## src/rtl/jericalla_sequencer.sv

```systemverilog
// Program sequencer for the JERICALLA_EVO datapath: a small program RAM stepped through
// on start, with each instruction held on the datapath for HOLD_CYCLES, plus local BZ/HALT.
module jericalla_sequencer #(
  parameter int ADDR_W      = 5,
  parameter int HOLD_CYCLES = 5
) (
  input  logic              clk_jericalla,
  input  logic              rst_n_jericalla,
  input  logic              prog_we,
  input  logic [ADDR_W-1:0] prog_addr,
  input  logic [17:0]       prog_data,
  input  logic              start,
  input  logic              abort,
  input  logic [ADDR_W-1:0] last_addr,
  input  logic              zf_jericalla,
  output logic [17:0]       instruccion,
  output logic              instr_valid,
  output logic              busy,
  output logic              done,
  output logic [ADDR_W-1:0] pc,
  output logic [7:0]        instr_count
);

  localparam int DEPTH  = 1 << ADDR_W;
  localparam int HOLD_W = (HOLD_CYCLES > 1) ? $clog2(HOLD_CYCLES) : 1;
  localparam logic [HOLD_W-1:0] HOLD_LOAD = HOLD_W'(HOLD_CYCLES - 1);
  localparam logic [2:0] OP_BZ   = 3'b110;
  localparam logic [2:0] OP_HALT = 3'b111;

  typedef enum logic [2:0] {
    IDLE,
    FETCH,
    EXEC,
    BRANCH,
    DONE
  } state_t;

  state_t             state;
  logic [17:0]        mem [DEPTH];
  logic [HOLD_W-1:0]  hold_cnt;
  logic [17:0]        fetch_word;
  logic [2:0]         fetch_op;
  logic [ADDR_W-1:0]  branch_target;
  logic [ADDR_W-1:0]  pc_inc;
  logic               at_last;

  assign fetch_word    = mem[pc];
  assign fetch_op      = fetch_word[17:15];
  assign branch_target = fetch_word[ADDR_W-1:0];
  assign pc_inc        = pc + ADDR_W'(1);
  assign at_last       = (pc == last_addr);

  assign busy = (state != IDLE);
  assign done = (state == DONE);

  // Program RAM is deliberately left unreset so a reset mid-run keeps the loaded program.
  always_ff @(posedge clk_jericalla) begin
    if (prog_we && state == IDLE)
      mem[prog_addr] <= prog_data;
  end

  always_ff @(posedge clk_jericalla or negedge rst_n_jericalla) begin
    if (!rst_n_jericalla) begin
      state       <= IDLE;
      instruccion <= '0;
      instr_valid <= 1'b0;
      pc          <= '0;
      instr_count <= '0;
      hold_cnt    <= '0;
    end else if (abort && state != IDLE) begin
      state       <= IDLE;
      instr_valid <= 1'b0;
    end else begin
      case (state)
        IDLE: begin
          if (start && !abort) begin
            pc          <= '0;
            instr_count <= '0;
            state       <= FETCH;
          end
        end
        FETCH: begin
          if (fetch_op == OP_HALT) begin
            state <= DONE;
          end else if (fetch_op == OP_BZ) begin
            state <= BRANCH;
          end else begin
            instruccion <= fetch_word;
            instr_valid <= 1'b1;
            instr_count <= instr_count + 8'd1;
            hold_cnt    <= HOLD_LOAD;
            state       <= EXEC;
          end
        end
        EXEC: begin
          if (hold_cnt == '0) begin
            instr_valid <= 1'b0;
            if (at_last) begin
              state <= DONE;
            end else begin
              pc    <= pc_inc;
              state <= FETCH;
            end
          end else begin
            hold_cnt <= hold_cnt - HOLD_W'(1);
          end
        end
        BRANCH: begin
          // A taken branch deliberately bypasses the last_addr test.
          if (zf_jericalla) begin
            pc    <= branch_target;
            state <= FETCH;
          end else if (at_last) begin
            state <= DONE;
          end else begin
            pc    <= pc_inc;
            state <= FETCH;
          end
        end
        DONE: begin
          state <= IDLE;
        end
        default: begin
          state <= IDLE;
        end
      endcase
    end
  end

endmodule

```

## config.mk

```make
export PLATFORM = ihp-sg13g2
export DESIGN_NAME = jericalla_sequencer
export DESIGN_NICKNAME = d
export VERILOG_FILES = /design/src/rtl/jericalla_sequencer.sv
export SDC_FILE = /design/constraint.sdc
export NUM_CORES = 1
export LEC_CHECK = 0
export ABC_AREA = 1
export BUFFER_PORTS_ARGS = -buffer_cell sg13g2_buf_4
export CORE_MARGIN = 20
export CORE_UTILIZATION = 40
export CTS_BUF_LIST = sg13g2_buf_8
export CTS_CLUSTER_DIAMETER = 30
export CTS_CLUSTER_SIZE = 6
export DETAILED_ROUTE_END_ITERATION = 6
export SLEW_MARGIN = 25
export SYNTH_ARGS = -nofsm -noshare
export SYNTH_HDL_FRONTEND = slang
export SYNTH_SLANG_ARGS = --single-unit
```

## constraint.sdc

```tcl
create_clock -name clk_jericalla -period 1.4 [get_ports clk_jericalla]
set_clock_uncertainty 0.2 [all_clocks]
set_input_delay 0.21 -clock clk_jericalla [delete_from_list [all_inputs] [get_ports clk_jericalla]]
set_output_delay 0.21 -clock clk_jericalla [all_outputs]
set_load 0.1 [all_outputs]
```

==> reports/results.tsv, run 1 <==
metric	value	unit
status	finished with violations	
violations	max-fanout violations, negative setup slack	
metal2_length	69200	microns
p_seq_share	46.8	%
synth_cell_types	34	
design.core.area	136000	sq um
powerDensity	925	nW/um^2
worst_slack	-0.511	ns
path_class	flop to flop	
critPathSlowestCell	dfrbpq_2	
cp.depth	15	
reg2reg_depth	15	
wl_metal4	5440	microns
maxCapViolCount	0	
cpMostUsedCell	nand3_1	
cts_tree	built	
fp.dieW	410	microns
worst_slew_pin_slew	0.437	ns
mappedNetlistArea	54700	sq um
num_rows	97	
power	72.2	mW
numPortBuffers	67	
dp.final_hpwl	97800	microns
grt_antenna_before_repair	0	
finalWirelength	135000	microns
nWellTaps	0	
clk_pin_slew	0.03	ns
critPathLaunchType	flop	
seq_area	30100	sq um
initial_core_util	40.4	%
switchingPower	19.1	mW
final_cells	4862	
crit_arrival	2.03	ns
yosysTopAreaCell	dfrbpq_1	
setup_viol	620	
most-common-layout-cells	nand2_1, dfrbpq_1, o21ai_1	
grt.total_usage	10.2	%
drc	0	
ys_ff_latch	614	
grt_pass1_vias	27400	
avgSynthCellArea	16.4	sq um
cts-htree-levels	5	
ant_nets	0	
layout_commonest_cell	nand2_1	
wl_per_cell	27.9	microns
dr.pass1.iters	5	
slew_viol_final	0	
area_growth_syn_to_layout	42.7	%
vdd_drop_max	0.0508	V
cp.buffers_inverters	6	
synth_seq_area_share	55.0	%
dieArea	168000	sq um
io-pin-count	68	
clockPowerShare	27.3	%
cts_num_sinks	614	
drive_above_1_share	22.8	%
via_count	27400	
finalCriticalPeriod	1.91	ns
viasPerCell	5.63	
power_frac_comb	25.9	%
worstPathCellList	buf_8 -> nor2_2 -> buf_8 -> buf_16 -> buf_16 -> nand2_2 -> nand3_1 -> nand3_1 -> nand3_1 -> nand2_2 -> nor2_2 -> inv_8 -> buf_8 -> nand3_1 -> nand2_2	
max_slew_margin	82.6	%
multi_input_area	20600	sq um
post-place-ws	-0.829	ns
grt_first_pass_wirelength	199000	microns
detail_route.iter0.violations	1564	
synth_area_leaders	dfrbpq_1, nand2_1, o21ai_1	
synth_top_area_share	55.0	%
power_leakage	4280	nW
clock_path_buffers	4	
cp.required	1.52	ns
critical_path.top_delay_family	simple AND/OR/NAND/NOR gates	
routabilityCongestion	0.466	
chipHeight	410	microns
synth_cells	3330	
path_max_fanout	8	
worstSetupEndpointType	flop	
worst_path_largest_cell_delay	0.20	ns
min_path_type	input pin to flop	
placed_cells	4422	
drv_fanout	1	
root_buffer	buf_8	
n_antenna_cell	0	
hold_path_depth	6	
p_sw_share	26.4	%
grt_start_max_net_pins	17	
synth_warnings	1	
min_period_over_period	136	%
wl_metal3	60800	microns
fillers	6939	
internal-power	53.1	mW
nets	4773	
fmax	523	MHz
final_hold_viol_count	0	
clk_latency	0.45	ns
cts-buffers-inserted	216	
rsz0062_at_grt	yes	
grt_remaining_overflow	0	
[state kept, by name (all words and copies together) (netlist names)]
signal / count
instr_valid: 1
hold_cnt: 3
instruccion: 18
state: 3
mem: 576
instr_count: 8
pc: 5
[per-stage QoR]
stage | setup TNS (ns) | util, % | instance area (sq um) | hold WS, ns
finish | -122.46 | 57.6 | 78100 | 0.0765
global route | -176.17 | 57.6 | 78100 | 0.0249
CTS | -77.84 | 56.1 | 76000 | 0.0184
detailed placement | -79.74 | 48.0 | 65100 | 0.0772
global placement | -59.06 | 48.0 | 65100 | 0.0738
floorplan | -8.58 | - | 59400 | 0.0646
[final cells by class]
type,count,area share [%]
multi-input cells,2330,26.4
inverters,69,0.609
repair buffers,932,20.9
flip-flops and latches,614,38.5
tie cells,576,5.35
clock buffers,244,7.37
clock inverters,97,0.862
[power groups by stage]
stage / combinational, mW / sequential [mW] / clock (mW)
after floorplan: 10.6 / 34.1 / 0
after global placement: 16.1 / 33.7 / 0
after detailed placement: 16.4 / 33.8 / 0
after CTS: 17.9 / 33.7 / 19.7
after global routing: 20.4 / 34.2 / 20.6
final: 18.7 / 33.8 / 19.7
[worst paths after layout]
path                       slack [ns]             end       startpoint
max                             -0.51  instr_count[5]            pc[0]
min                              0.08       mem[9][3]     prog_addr[0]
max reg2reg                     -0.51  instr_count[5]            pc[0]
min reg2reg                      0.08       mem[1][0]        mem[1][0]
max in group asynchronous        0.47  instr_count[7]  rst_n_jericalla
min in group asynchronous        0.17        state[2]  rst_n_jericalla
[cell families (layout without fill, tap and decap cells)]
group / count (synthesis) / after routing / share of synthesized area (%)
buf+inv: 385 / 1342 / 8.61
compound gates: 801 / 801 / 13.5
other cells: 1 / 576 / 0.0133
simple gates: 1522 / 1522 / 22.7
flops: 614 / 614 / 55.0
xor+xnor: 7 / 7 / 0.186
[metal layers]
metal	vias to the layer above	global-route usage, %	share of wire, %
Metal2	12600	24.3	51
Metal1	14100	-	-
Metal5	-	0	0.032
Metal4	8	0.155	4.0
Metal3	765	17.1	45
[synthesized netlist by cell type]
| master | n |
|---|---|
| inv_8 | 3 |
| nand3_1 | 387 |
| a21oi_1 | 125 |
| inv_2 | 8 |
| nand3b_1 | 2 |
| nor2_2 | 5 |
| and3_1 | 2 |
| xor2_1 | 1 |
| nand2b_2 | 3 |
| a22oi_1 | 70 |
| buf_2 | 79 |
| nor3_2 | 5 |
| inv_1 | 56 |
| buf_16 | 8 |
| nor2b_2 | 2 |
| a21o_1 | 2 |
| and2_1 | 10 |
| dfrbpq_1 | 614 |
| nor2_1 | 44 |
| nand4_1 | 1 |
| o21ai_1 | 602 |
| buf_8 | 41 |
| tiehi | 1 |
| nor3_1 | 7 |
| nand2_1 | 781 |
| nor2b_1 | 14 |
| inv_4 | 2 |
| buf_1 | 69 |
| xnor2_1 | 6 |
| or2_1 | 1 |
| buf_4 | 119 |
| a21oi_2 | 2 |
| nand2_2 | 12 |
| nand2b_1 | 246 |
[worst reg2reg max path, stage delays in order (launching register included)]
cell,delay [ns]
dfrbpq_2,0.20
buf_8,0.08
nor2_2,0.15
buf_8,0.14
buf_16,0.08
buf_16,0.08
nand2_2,0.05
nand3_1,0.04
nand3_1,0.16
nand3_1,0.09
nand2_2,0.11
nor2_2,0.15
inv_8,0.07
buf_8,0.09
nand3_1,0.06
nand2_2,0.06
[timing repair]
item / in CTS / in global routing
pin swaps: 76 / 81
hold buffers: 24 / 0
resized for setup: 410 / 230
endpoints found under the hold margin: 137 / 0
setup endpoints to repair: 611 / 624
setup buffers: 57 / 35
Power figures use the tool's default switching activity.
==> inputs of run 2 (changes only) <==
--- a/config.mk
+++ b/config.mk
@@ -11,7 +11,6 @@
 export CORE_UTILIZATION = 40
 export CTS_BUF_LIST = sg13g2_buf_8
 export CTS_CLUSTER_DIAMETER = 30
-export CTS_CLUSTER_SIZE = 6
 export DETAILED_ROUTE_END_ITERATION = 6
 export SLEW_MARGIN = 25
 export SYNTH_ARGS = -nofsm -noshare
==> constraint.sdc (replaced) <==
create_clock -name clk_jericalla -period 1.9 [get_ports clk_jericalla]
set_clock_uncertainty 0.2 [all_clocks]
set_input_delay 0.285 -clock clk_jericalla [delete_from_list [all_inputs] [get_ports clk_jericalla]]
set_output_delay 0.285 -clock clk_jericalla [all_outputs]
set_load 0.1 [all_outputs]
==> run 2 against run 1 <==
  * The flow finishes with violations (max-fanout violations)
  * Clock-buffer cell count is 3 higher
  * Hold slack got worse by 0.025 ns
  * Clock power is 26% lower
  * Core utilization shrank 7.3 points
  * Flip-flop and latch count did not move
  * Combinational power down 37%
  * Worst setup slack better by 0.55 ns
  * Critical path type unchanged
  * Critical endpoint is now instr_count[3]
  * Largest power group unchanged
  * Highest routed layer unchanged
==> reports/results.tsv, run 2 (same netlist as run 1, synthesis figures left out) <==
metric	value	unit	change
status	finished with violations		
violations	max-fanout violations		
clk_pin_slew	0.03	ns	about the same
via_count	25900		-5.4%
cpMostUsedCell	buf_8		
dr.pass1.iters	5		unchanged
vdd_drop_max	0.0160	V	-69%
grt_remaining_overflow	0		unchanged
setup_viol	0		-100%
grt_pass1_vias	25900		-5.5%
fp.dieW	410	microns	unchanged
maxCapViolCount	0		unchanged
critical_path.top_delay_family	simple AND/OR/NAND/NOR gates		
grt_start_max_net_pins	17		unchanged
top_register	mem		
post-place-ws	-0.0917	ns	+0.737 ns
min_period_over_period	97.7	%	-39 points
largest_register_ffs	576		unchanged
layout_commonest_cell	nand2_1		
chipHeight	410	microns	unchanged
dieArea	168000	sq um	unchanged
design.core.area	136000	sq um	unchanged
slew_viol_final	0		unchanged
grt.total_usage	9.47	%	-0.73 points
fmax	539	MHz	+2.9%
utilization	50.3	%	-7.3 points
powerDensity	750	nW/um^2	-19%
cts_num_sinks	614		unchanged
path_class	flop to flop		
path_max_fanout	7		-1
cp.buffers_inverters	7		+1
grt_antenna_before_repair	0		unchanged
critPathLaunchType	flop		
routabilityCongestion	0.459		-1.6%
cts-buffers-inserted	214		-0.93%
grt_first_pass_wirelength	185000	microns	-6.9%
num_rows	97		unchanged
detail_route.iter0.violations	1394		-11%
area_growth_syn_to_layout	24.5	%	
nWellTaps	0		unchanged
worst_slack	0.0430	ns	+0.554 ns
reg_top3	mem x576, instruccion x18, instr_count x8		
cp.required	2.02	ns	+0.50 ns
final_hold_viol_count	0		unchanged
io-pin-count	68		unchanged
drive_above_1_share	14.7	%	-8.1 points
cts-htree-levels	5		unchanged
rsz0062_at_grt	yes		
min_path_type	input pin to flop		
ant_nets	0		unchanged
root_buffer	buf_8		
most-common-layout-cells	nand2_1, dfrbpq_1, o21ai_1		
initial_core_util	40.4	%	unchanged
clock_path_buffers	4		unchanged
clk_latency	0.46	ns	about the same
finalWirelength	124000	microns	-8.5%
drv_fanout	1		unchanged
dp.final_hpwl	93200	microns	-4.8%
critPathSlowestCell	dfrbpq_2		
worst_path_largest_cell_delay	0.19	ns	about the same
power	51.1	mW	-29%
drc	0		unchanged
cts_tree	built		
viasPerCell	5.67		+0.62%
worst_slew_pin_slew	0.457	ns	+0.0199 ns
max_slew_margin	81.8	%	-0.79 points
wl_per_cell	27.1	microns	-2.6%
worstSetupEndpointType	flop		
nets	4486		-6.0%
crit_arrival	1.97	ns	-0.06 ns
postLayoutCellArea	68200	sq um	-13%
n_antenna_cell	0		unchanged
place_area	60900	sq um	-6.4%
numPortBuffers	67		unchanged
worstPathCellList	buf_8 -> inv_8 -> nor2_2 -> buf_8 -> buf_8 -> a21oi_1 -> nand3_1 -> nand2_2 -> nand2_1 -> nand2_1 -> nand2_2 -> nand3_1 -> buf_4 -> buf_8 -> buf_16 -> nand3_1 -> nand2_1		
finalCriticalPeriod	1.86	ns	-0.0538 ns
power_leakage	4620	nW	+7.8%
run 2: cell types whose count changed in the layout (fill, tap and decap cells not counted), sizes merged:
cell,previous run,this run
dlygate4sd3,24,22
inv,166,156
buf,1152,872
run 2: per-layer routing:
layer   vias up  wire, microns  GRT usage [%]
Metal1    13400              -              -
Metal2    11900          63200           22.4
Metal5        -             57              0
Metal3      561          56300           15.8
Metal4        4           4410          0.227
run 2: through the flow:
step | instances | TNS [ns] | hold slack (ns)
finish | 4570 | 0 | 0.0518
global route | 4570 | -0.544 | 0.0145
CTS | 4561 | 0 | 0.0152
detailed placement | 4204 | -0.217 | 0.0787
global placement | 4203 | -0.203 | 0.0744
floorplan | 3905 | 0 | 0.0646
run 2: final cells by class:
type                       count  area [sq um]
clock buffer                 247          5830
clock inverter                87           628
fill                        7825         67400
inverter                      69           439
multi-input combinational   2330         20100
sequential                   614         30100
tie                          576          4180
timing repair buffer         647          6950
run 2: where the power goes:
| part | total, mW | switching [mW] | internal [mW] |
|---|---|---|---|
| logic | 11.8 | 6.93 | 4.91 |
| registers | 24.7 | 1.46 | 23.3 |
| clock network | 14.6 | 4.83 | 9.74 |
run 2: worst paths after layout:
check	from	depth (start not counted)	slack (ns)	to
max	pc[1]	17	0.04	instr_count[3]
min	prog_data[10]	3	0.05	mem[15][10]
max reg2reg	pc[1]	17	0.04	instr_count[3]
min reg2reg	mem[28][8]	2	0.08	mem[28][8]
max in group asynchronous	rst_n_jericalla	4	0.84	instr_count[2]
min in group asynchronous	rst_n_jericalla	2	0.22	state[1]
run 2: what timing repair did:
item	in CTS	in global routing
endpoints found under the hold margin	53	0
endpoints found under the setup margin	7	197
gates resized for setup	6	76
setup buffers	1	11
pin swaps	1	25
hold buffers	22	0
gates cloned	0	0
run 2: tightest hold or removal path, delay by kind of cell:
family | cells | cell delay (ns)
buffers and inverters | 2 | 0.27
AO/OA/AOI/OAI | 1 | 0.11
